--- config.mk ---
export PLATFORM = asap7
export DESIGN_NAME = boot_loader
export DESIGN_NICKNAME = d
export VERILOG_FILES = /design/src/rtl/boot_pkg.sv /design/src/rtl/boot_loader.sv
export SDC_FILE = /design/constraint.sdc
export NUM_CORES = 1
export LEC_CHECK = 0
export ABC_AREA = 1
export BUFFER_PORTS_ARGS = -buffer_cell BUFx2_ASAP7_75t_R
export CORE_ASPECT_RATIO = 0.5
export CORE_UTILIZATION = 36
export CORNER = WC
export CTS_CLUSTER_SIZE = 28
export DETAILED_ROUTE_END_ITERATION = 8
export PLACE_DENSITY = 0.63
export RECOVER_POWER = 25
export SYNTH_ARGS = -nofsm -noshare
export SYNTH_HDL_FRONTEND = slang
export SYNTH_SLANG_ARGS = --single-unit
--- constraint.sdc ---
# times in ps, capacitances in fF
create_clock -name i_clk -period 380 [get_ports i_clk]
set_input_delay 95 -clock i_clk [delete_from_list [all_inputs] [get_ports i_clk]]
set_output_delay 95 -clock i_clk [all_outputs]
set_load 1 [all_outputs]
--- src/rtl/boot_pkg.sv ---
// boot_pkg: loader state encoding and stream-format constants shared by the loader and its users.
package boot_pkg;
  typedef enum logic [2:0] {LEN0, LEN1, LOAD, CHECK, RUN, ERR} boot_state_t;
  localparam int LEN_W = 16;
  localparam logic [1:0] LAST_BYTE = 2'd3;
`ifdef BOOT_CHECKSUM_EN
  localparam logic [7:0] CSUM_SEED = 8'h00;
`endif
endpackage

--- src/rtl/boot_loader.sv ---
// boot_loader: loads a length-prefixed little-endian image into instruction memory, then releases the CPU.
// Optional BOOT_CHECKSUM_EN: a trailing XOR-of-payload byte is checked before release.
module boot_loader
  import boot_pkg::*;
#(
  parameter int MEM_DEPTH = 256,
  parameter int ADDR_W    = 8
) (
  input  logic              i_clk,
  input  logic              i_rstn,
  input  logic              i_rx_valid,
  input  logic [7:0]        i_rx_data,
  output logic              o_rx_ready,
  output logic              o_imem_we,
  output logic [ADDR_W-1:0] o_imem_addr,
  output logic [31:0]       o_imem_wdata,
  output logic              o_cpu_rstn,
  output logic              o_done,
  output logic              o_err
);
  boot_state_t      r_state, w_next;
  logic             r_live;
  logic [LEN_W-1:0] r_len, r_word, w_n;
  logic [1:0]       r_byte;
  logic [23:0]      r_shift;
  logic             w_rdy, w_fire, w_last;
`ifdef BOOT_CHECKSUM_EN
  logic [7:0]       r_sum;
`endif
  assign w_n    = {i_rx_data, r_len[7:0]};
  assign w_last = r_byte == LAST_BYTE && r_word == r_len - LEN_W'(1);
  // r_live keeps ready low while reset is held and for the first edge after release
  always_comb begin
`ifdef BOOT_CHECKSUM_EN
    w_rdy = r_live && r_state inside {LEN0, LEN1, LOAD, CHECK};
`else
    w_rdy = r_live && r_state inside {LEN0, LEN1, LOAD};
`endif
    w_fire = i_rx_valid & w_rdy;
    w_next = r_state;
    case (r_state)
      LEN0:  w_next = w_fire ? LEN1 : LEN0;
      LEN1:  w_next = !w_fire ? LEN1 : w_n == '0 ? CHECK : {16'd0, w_n} > MEM_DEPTH ? ERR : LOAD;
      LOAD:  w_next = w_fire && w_last ? CHECK : LOAD;
`ifdef BOOT_CHECKSUM_EN
      CHECK: w_next = !w_fire ? CHECK : i_rx_data == r_sum ? RUN : ERR;
`else
      CHECK: w_next = RUN;
`endif
      default: w_next = r_state;
    endcase
  end
  assign o_rx_ready = w_rdy;
  assign o_done     = r_state == RUN;
  assign o_err      = r_state == ERR;
  always_ff @(posedge i_clk or negedge i_rstn) begin
    if (!i_rstn) begin
      r_state      <= LEN0;
      r_live       <= 1'b0;
      r_len        <= '0;
      r_word       <= '0;
      r_byte       <= '0;
      r_shift      <= '0;
      o_imem_we    <= 1'b0;
      o_imem_addr  <= '0;
      o_imem_wdata <= '0;
      o_cpu_rstn   <= 1'b0;
`ifdef BOOT_CHECKSUM_EN
      r_sum        <= CSUM_SEED;
`endif
    end else begin
      r_state    <= w_next;
      r_live     <= 1'b1;
      o_imem_we  <= 1'b0;
      o_cpu_rstn <= o_done;
      if (w_fire && r_state == LEN0) r_len[7:0] <= i_rx_data;
      if (w_fire && r_state == LEN1) r_len[15:8] <= i_rx_data;
      if (w_fire && r_state == LOAD) begin
        r_byte <= r_byte + 2'd1;
`ifdef BOOT_CHECKSUM_EN
        r_sum  <= r_sum ^ i_rx_data;
`endif
        if (r_byte == LAST_BYTE) begin
          o_imem_we    <= 1'b1;
          o_imem_addr  <= r_word[ADDR_W-1:0];
          o_imem_wdata <= {i_rx_data, r_shift};
          r_word       <= r_word + LEN_W'(1);
        end else begin
          r_shift[{r_byte, 3'b000} +: 8] <= i_rx_data;
        end
      end
    end
  end
endmodule

==> results of run 1 <==
==> state kept, by name, indices dropped and copies added (netlist names) <==
| register | flops |
|---|---|
| o_cpu_rstn | 1 |
| r_state | 3 |
| o_imem_wdata | 32 |
| r_live | 1 |
| r_len | 16 |
| r_shift | 24 |
| r_word | 16 |
| o_imem_we | 1 |
| o_imem_addr | 8 |
| r_byte | 2 |
==> cell type report <==
class	count	area, um2	area share
Timing Repair Buffer	172	16.2	0.148
Clock inverter	7	1.63	0.0149
Tie cell	105	4.59	0.0420
Timing Repair inverter	4	0.292	0.00267
Tap cell	78	2.27	0.0208
Inverter	82	3.81	0.0348
Multi-Input combinational cell	349	39.5	0.361
Clock buffer	9	1.57	0.0144
Sequential cell	104	39.4	0.361
==> worst max-delay path by stage <==
stage	startpoint	endpoint	slack [ps]	cells past startpoint
6_report	r_state[0]	r_word[9]	-47	6
5_1_grt	r_len[0]	r_state[0]	-60	9
4_1_cts	r_state[0]	o_err	-46	4
3_5_place_dp	r_len[2]	r_state[0]	-47	9
3_3_place_gp	r_len[2]	r_state[0]	-41	9
2_1_floorplan	r_len[0]	r_state[0]	-58	9
==> critical path: cells and delay by family (launching register included) <==
kind | cells | cell delay (ps)
and+or+nand+nor | 4 | 180
DFF | 1 | 117
buffers and inverters | 1 | 41
xor gates and xnor gates | 1 | 55
==> kinds of logic (layout without fill, tap and decap cells) <==
| logic type | after synthesis | in the layout | synth area share |
|---|---|---|---|
| xor gates and xnor gates | 30 | 30 | 0.0591 |
| buffers and inverters | 108 | 274 | 0.0789 |
| DFF | 104 | 104 | 0.481 |
| other | 1 | 105 | 0.000534 |
| AOI/OAI and AO/OA | 110 | 110 | 0.128 |
| and+or+nand+nor | 208 | 209 | 0.252 |
==> routing by layer <==
metal  track usage  share of wire  vias up
M7               0              0        -
M2           0.169           0.40     3194
M6               0              0        0
M4          0.0237          0.069       59
M5          0.0163          0.025        0
M3           0.144           0.51      243
M1               -              -     2157
==> what timing repair did <==
action	in CTS	in global routing
cloned	6	5
hold buffers	0	0
gates resized for setup	61	43
pin swaps	17	9
setup endpoints to repair	90	97
endpoints found under the hold margin	0	0
setup buffers	11	11
==> through the flow <==
step	TNS, ps	power (uW)	std cells	util	worst slack, ps
3_5_place_dp	-1318	521	864	0.444	-47.2
6_report	-1854	716	910	0.488	-46.6
5_1_grt	-3073	742	910	0.488	-60.1
3_3_place_gp	-1329	519	864	0.444	-41.1
4_1_cts	-1282	712	897	0.478	-45.8
2_1_floorplan	-2950	447	665	-	-58.2
==> synthesized netlist by cell type (2+ instances only) <==
| library cell | number | share of area |
|---|---|---|
| NOR2x1_ASAP7_75t_R | 98 | 0.10 |
| DFFASRHQNx1_ASAP7_75t_R | 104 | 0.48 |
| XOR2x1_ASAP7_75t_R | 2 | 0.0043 |
| OR3x1_ASAP7_75t_R | 6 | 0.0064 |
| NOR3x1_ASAP7_75t_R | 6 | 0.012 |
| OAI21x1_ASAP7_75t_R | 9 | 0.013 |
| BUFx3_ASAP7_75t_R | 6 | 0.0064 |
| BUFx6f_ASAP7_75t_R | 7 | 0.012 |
| BUFx4f_ASAP7_75t_R | 3 | 0.0043 |
| NAND3x2_ASAP7_75t_R | 2 | 0.0071 |
| XNOR2x2_ASAP7_75t_R | 7 | 0.014 |
| NAND2x1_ASAP7_75t_R | 49 | 0.052 |
| XOR2x2_ASAP7_75t_R | 21 | 0.041 |
| BUFx2_ASAP7_75t_R | 9 | 0.0080 |
| AOI21x1_ASAP7_75t_R | 9 | 0.013 |
| NAND3x1_ASAP7_75t_R | 12 | 0.024 |
| AND2x2_ASAP7_75t_R | 12 | 0.013 |
| INVx3_ASAP7_75t_R | 2 | 0.0018 |
| INVx1_ASAP7_75t_R | 80 | 0.043 |
| NOR2x2_ASAP7_75t_R | 4 | 0.0071 |
| AO21x1_ASAP7_75t_R | 74 | 0.079 |
| OA21x2_ASAP7_75t_R | 15 | 0.019 |
| AND3x1_ASAP7_75t_R | 11 | 0.012 |
| NAND2x2_ASAP7_75t_R | 3 | 0.0053 |
==> power by group <==
group	total (uW)	leakage (uW)	switching (uW)	internal, uW
Clock	177	0.0443	102	75.0
Combinational	297	1.11	151	145
Sequential	242	0.244	21.9	220
Total	716	1.39	275	439
==> results.md, run 1 <==
* Share of synthesized area occupied by flip-flops and latches at 0.481
* Warnings, synthesis at 1
* Worst clock skew on the final layout at 5.04 ps
* Count of antenna diodes in the layout at 0
* Worst setup slack for register-to-register paths at -47 ps
* Post-detailed-placement half-perimeter wirelength at 1200 um
* Setup CP Type: reg2reg
* Max-slew violation count at 0
* I/O pin count at 56
* Max-cap violations at 0
* Total of buffers placed on input and output ports at 55
* # nets final at 838
* Kind of start point of the critical path: flip-flop
* Clock-pin slew on the worst setup and hold paths at 31 ps
* Clock tree root buffer cell: BUFx8_ASAP7_75t_R
* Post-route minimum period at 427 ps
* Clock network latency to the later pin of the worst-skew pair at 82 ps
* Routed wire length on M4 at 118 um
* Standard cell area after detailed placement at 99.6 um2
* CTS tree: done
* Reg-to-reg critical path startpoint: r_state[0]
* DRC at 0
* R2R Path End: r_word[9]
* Detail Route Antenna Nets at 0
* CTS Sinks at 104
* Layout Cell Area excl Fill at 109 um2
* Flip-flop and latch count after synthesis at 104
* First-pass iteration count of the detailed router at 3
* Endpoint kind of the worst setup timing path: flip-flop
* Die Area at 295 um2
* Horiz. Die Dim at 23.3 um
* Maximum fanout along the worst path at 6
* Number of distinct library cells after synthesis at 34
* Post-synth design cell area at 81.9 um2
* Routed len/inst at 1.87 um
* Most used DFF post-synth: DFFASRHQNx1_ASAP7_75t_R
* Length in cells of the worst reg-to-reg path at 6
* Layout-stage area growth over the synthesis result at 33.4%
* Syn avg cell area at 0.146 um2
* WL M3 at 865 um
* Most frequent cells in the layout: 123 x BUFx2_ASAP7_75t_R, 105 x TIEHIx1_ASAP7_75t_R, 104 x DFFASRHQNx1_ASAP7_75t_R
* M2 Routed Length at 675 um
* Number of vias per cell at 6.21
* Worst VDD drop at 0.00300 V
* Crit-path cells: NOR2x2, NOR3x2, NAND3x2, BUFx6f, OR5x1, XOR2x2
* Iter 0 DRT Violations at 80
* CTS Buffer Depth at 2
* Crit path max-delay cell type: DFFASRHQNx1_ASAP7_75t_R
* Arrival time worst endpoint at 480 ps
* Total grt overflow at 0
* Power density cells at 6550 nW/um2
* Final-layout fill cell count at 1,102
* Post-route worst setup slack at -46.6 ps
* GP Congestion at 0.549
* Clock H-tree levels at 3
* Share of flip-flops with an asynchronous set or reset after synthesis at 1.00
* Final Hold Violating Endpoints at 0
* Violated checks: setup timing
* Maximum number of pins on one net before global-route repair at 31
* Number of buffers created by CTS at 9
* Final WL at 1700 um
* Most common cell after layout, fill and taps aside: BUFx2_ASAP7_75t_R
* Share of final-layout standard cells stronger than drive strength 1 at 0.382
* Setup repair after global routing missed its margin: yes
* Setup violators final at 91
* Max frequency at 2340 MHz
* Max transition margin at 0.300
* Rows at 39
* Core area at 224 um2
* Outcome: finished with violations
* Worst EP required at 433 ps
* Wire length of the first global-routing pass at 2710 um
* GRT Overall Usage at 0.0721
* Stage delay of the slowest cell on the critical path at 117 ps
* Hold_ws at 42.1 ps
* Final worst path period share at 1.12
* HP Class: in2async
* Vias in the first global route at 5,284
* Leakage dissipation at 1.39 uW
* Floorplan die height at 12.7 um
* Post-synthesis instance total at 561
* Detailed-route via count at 5,653
* Initial Util at 0.366
* Transition time of the tightest slew-check pin at 224 ps
No activity file was read; power rests on OpenSTA's default activity.
==> run 2: changes to the inputs <==
--- a/config.mk
+++ b/config.mk
@@ -10,6 +10,7 @@
 export CORE_ASPECT_RATIO = 0.5
 export CORE_UTILIZATION = 36
 export CORNER = WC
+export CTS_BUF_LIST = BUFx16f_ASAP7_75t_R
 export CTS_CLUSTER_SIZE = 28
 export DETAILED_ROUTE_END_ITERATION = 8
 export PLACE_DENSITY = 0.63
==> run 2 against run 1 <==
Against the previous run: maximum frequency hardly changed; first-iteration DRC count increased by 15%; hold slack better by 17 ps; the run still ends with setup timing unresolved; total power grew 10%; worst setup slack better by 0.25 ps.
==> results.md, run 2 (synthesis results as in run 1) <==
* CTS tree: done
* Core area at 224 um2
* Crit path max-delay cell type: DFFASRHQNx1_ASAP7_75t_R
* Detailed-route via count at 5,715
* Outcome: finished with violations
* Die Area at 295 um2
* Register bank with the most flops: o_imem_wdata
* Final total negative setup slack at -2205 ps
* CTS Sinks at 104
* GRT Overall Usage at 0.0720
* Routed len/inst at 1.91 um
* Length in cells of the worst reg-to-reg path at 8
* Reg-to-reg critical path startpoint: r_state[0]
* Power density cells at 7080 nW/um2
* Maximum fanout along the worst path at 8
* Total grt overflow at 0
* WL M3 at 871 um
* Max-slew violation count at 0
* Iter 0 DRT Violations at 92
* Worst EP required at 418 ps
* Tot Pwr at 788 uW
* Number of buffer and inverter stages on the critical path at 2
* Multi-input gate area at 38.8 um2
* Count of antenna diodes in the layout at 0
* Total of buffers placed on input and output ports at 55
* Most common cell after layout, fill and taps aside: BUFx2_ASAP7_75t_R
* Clock-pin slew on the worst setup and hold paths at 21 ps
* Leakage dissipation at 1.45 uW
* Number of buffers created by CTS at 9
* Final-layout fill cell count at 1,086
* HP Class: in2async
* Vias in the first global route at 5,248
* I/O pin count at 56
* Layout Cell Area excl Fill at 111 um2
* Standard cell area after detailed placement at 99.6 um2
* Arrival time worst endpoint at 465 ps
* Most prevalent standard cell on the critical path: BUFx6f_ASAP7_75t_R
* M2 Routed Length at 689 um
* First-pass iteration count of the detailed router at 3
* Number of cells in the finished layout apart from fillers at 915
* Most frequent cells in the layout: 120 x BUFx2_ASAP7_75t_R, 105 x TIEHIx1_ASAP7_75t_R, 104 x DFFASRHQNx1_ASAP7_75t_R
* Rows at 39
* CTS Buffer Depth at 2
* Transition time of the tightest slew-check pin at 220 ps
* # nets final at 843
* Floorplan die height at 12.7 um
* DRC at 0
* Largest registers ranked by flip-flop count: o_imem_wdata x32, r_shift x24
* GP Congestion at 0.549
* Crit-path cells: NOR2x2, NOR3x2, BUFx6f, NAND2x2, OR3x1, BUFx6f, NAND2x1, OA21x2
* Violated checks: setup timing
* Stage delay of the slowest cell on the critical path at 117 ps
* Clock tree root buffer cell: BUFx16f_ASAP7_75t_R
* Max transition margin at 0.314
* Share of final-layout standard cells stronger than drive strength 1 at 0.376
* Wire length of the first global-routing pass at 2700 um
* CP top delay family: simple AND/OR/NAND/NOR gates
* Final Hold Violating Endpoints at 0
* Number of flip-flops in the largest register at 32
* Post-route minimum period at 426 ps
* Layout-stage area growth over the synthesis result at 35.7%
* Clock network latency to the later pin of the worst-skew pair at 71 ps
* Final WL at 1750 um
* Post-detailed-placement half-perimeter wirelength at 1200 um
* Setup CP Type: reg2reg
* Place WS at -47.2 ps
* R2R Path End: r_shift[6]
* Maximum number of pins on one net before global-route repair at 31
* Number of vias per cell at 6.25
* Worst clock skew on the final layout at 8.27 ps
* Worst VDD drop at 0.00359 V
* Final worst path period share at 1.12
* Initial Util at 0.366
* Worst setup slack for register-to-register paths at -46 ps
* Clock H-tree levels at 3
* Count of placed standard cells including taps at 864
* Post-route worst setup slack at -46.4 ps
* Horiz. Die Dim at 23.3 um
* Max frequency at 2350 MHz
* Endpoint kind of the worst setup timing path: flip-flop
* Detail Route Antenna Nets at 0
* Setup repair after global routing missed its margin: yes
* Hold bufs inserted after CTS at 0
* Register cell area after layout at 39.4 um2
* Routed wire length on M4 at 134 um
* Max-cap violations at 0
* Kind of start point of the critical path: flip-flop
* Setup violators final at 86
## run 2: cell types whose count changed in the layout (fill, tap and decap cells not counted), sizes merged
cell / change
BUF: +5
## run 2: worst register-to-register path: stages, from the launching register on
cell                     delay (ps)
DFFASRHQNx1_ASAP7_75t_R         117
NOR2x2_ASAP7_75t_R               41
NOR3x2_ASAP7_75t_R               33
BUFx6f_ASAP7_75t_R               34
NAND2x2_ASAP7_75t_R              16
OR3x1_ASAP7_75t_R                55
BUFx6f_ASAP7_75t_R               42
NAND2x1_ASAP7_75t_R              23
OA21x2_ASAP7_75t_R               36
## run 2: per-stage QoR
stage           util  hold slack [ps]
3_3_place_gp   0.444              100
3_5_place_dp   0.444              101
6_report       0.496             59.2
2_1_floorplan      -             66.8
4_1_cts        0.479             44.9
5_1_grt        0.496             63.8
## run 2: repair_timing
action                     in CTS  in global routing
setup buffers                  13                 11
pin swaps                      16                 18
setup endpoints to repair      90                100
cloned                          6                  9
gates resized for setup        46                 65
## run 2: cell type report
cell class / count / share of cell area
Multi-Input combinational cell: 349 / 0.349
Timing Repair Buffer: 177 / 0.157
Sequential cell: 104 / 0.355
Clock buffer: 9 / 0.0260
Clock inverter: 7 / 0.0147
Tap cell: 78 / 0.0205
Timing Repair inverter: 4 / 0.00249
Inverter: 82 / 0.0341
Tie cell: 105 / 0.0413
## run 2: layer usage
| metal | vias to the layer above | track usage | part of all wire |
|---|---|---|---|
| M1 | 2169 | - | - |
| M2 | 3220 | 0.169 | 0.39 |
| M3 | 267 | 0.143 | 0.50 |
| M4 | 59 | 0.0222 | 0.077 |
| M5 | 0 | 0.0193 | 0.028 |
| M6 | 0 | 0 | 0 |
| M7 | - | 0 | 0 |
## run 2: worst max path at each step
stage	startpoint	to	cells after the start
2_1_floorplan	r_len[0]	r_state[0]	9
3_3_place_gp	r_len[2]	r_state[0]	9
3_5_place_dp	r_len[2]	r_state[0]	9
4_1_cts	r_len[1]	r_state[0]	11
5_1_grt	r_len[0]	r_state[0]	9
6_report	r_state[0]	r_shift[6]	8
## run 2: power breakdown
part           internal, uW  switching, uW
Sequential              221           21.9
Combinational           143            148
Clock                   139            113
Total                   503            283
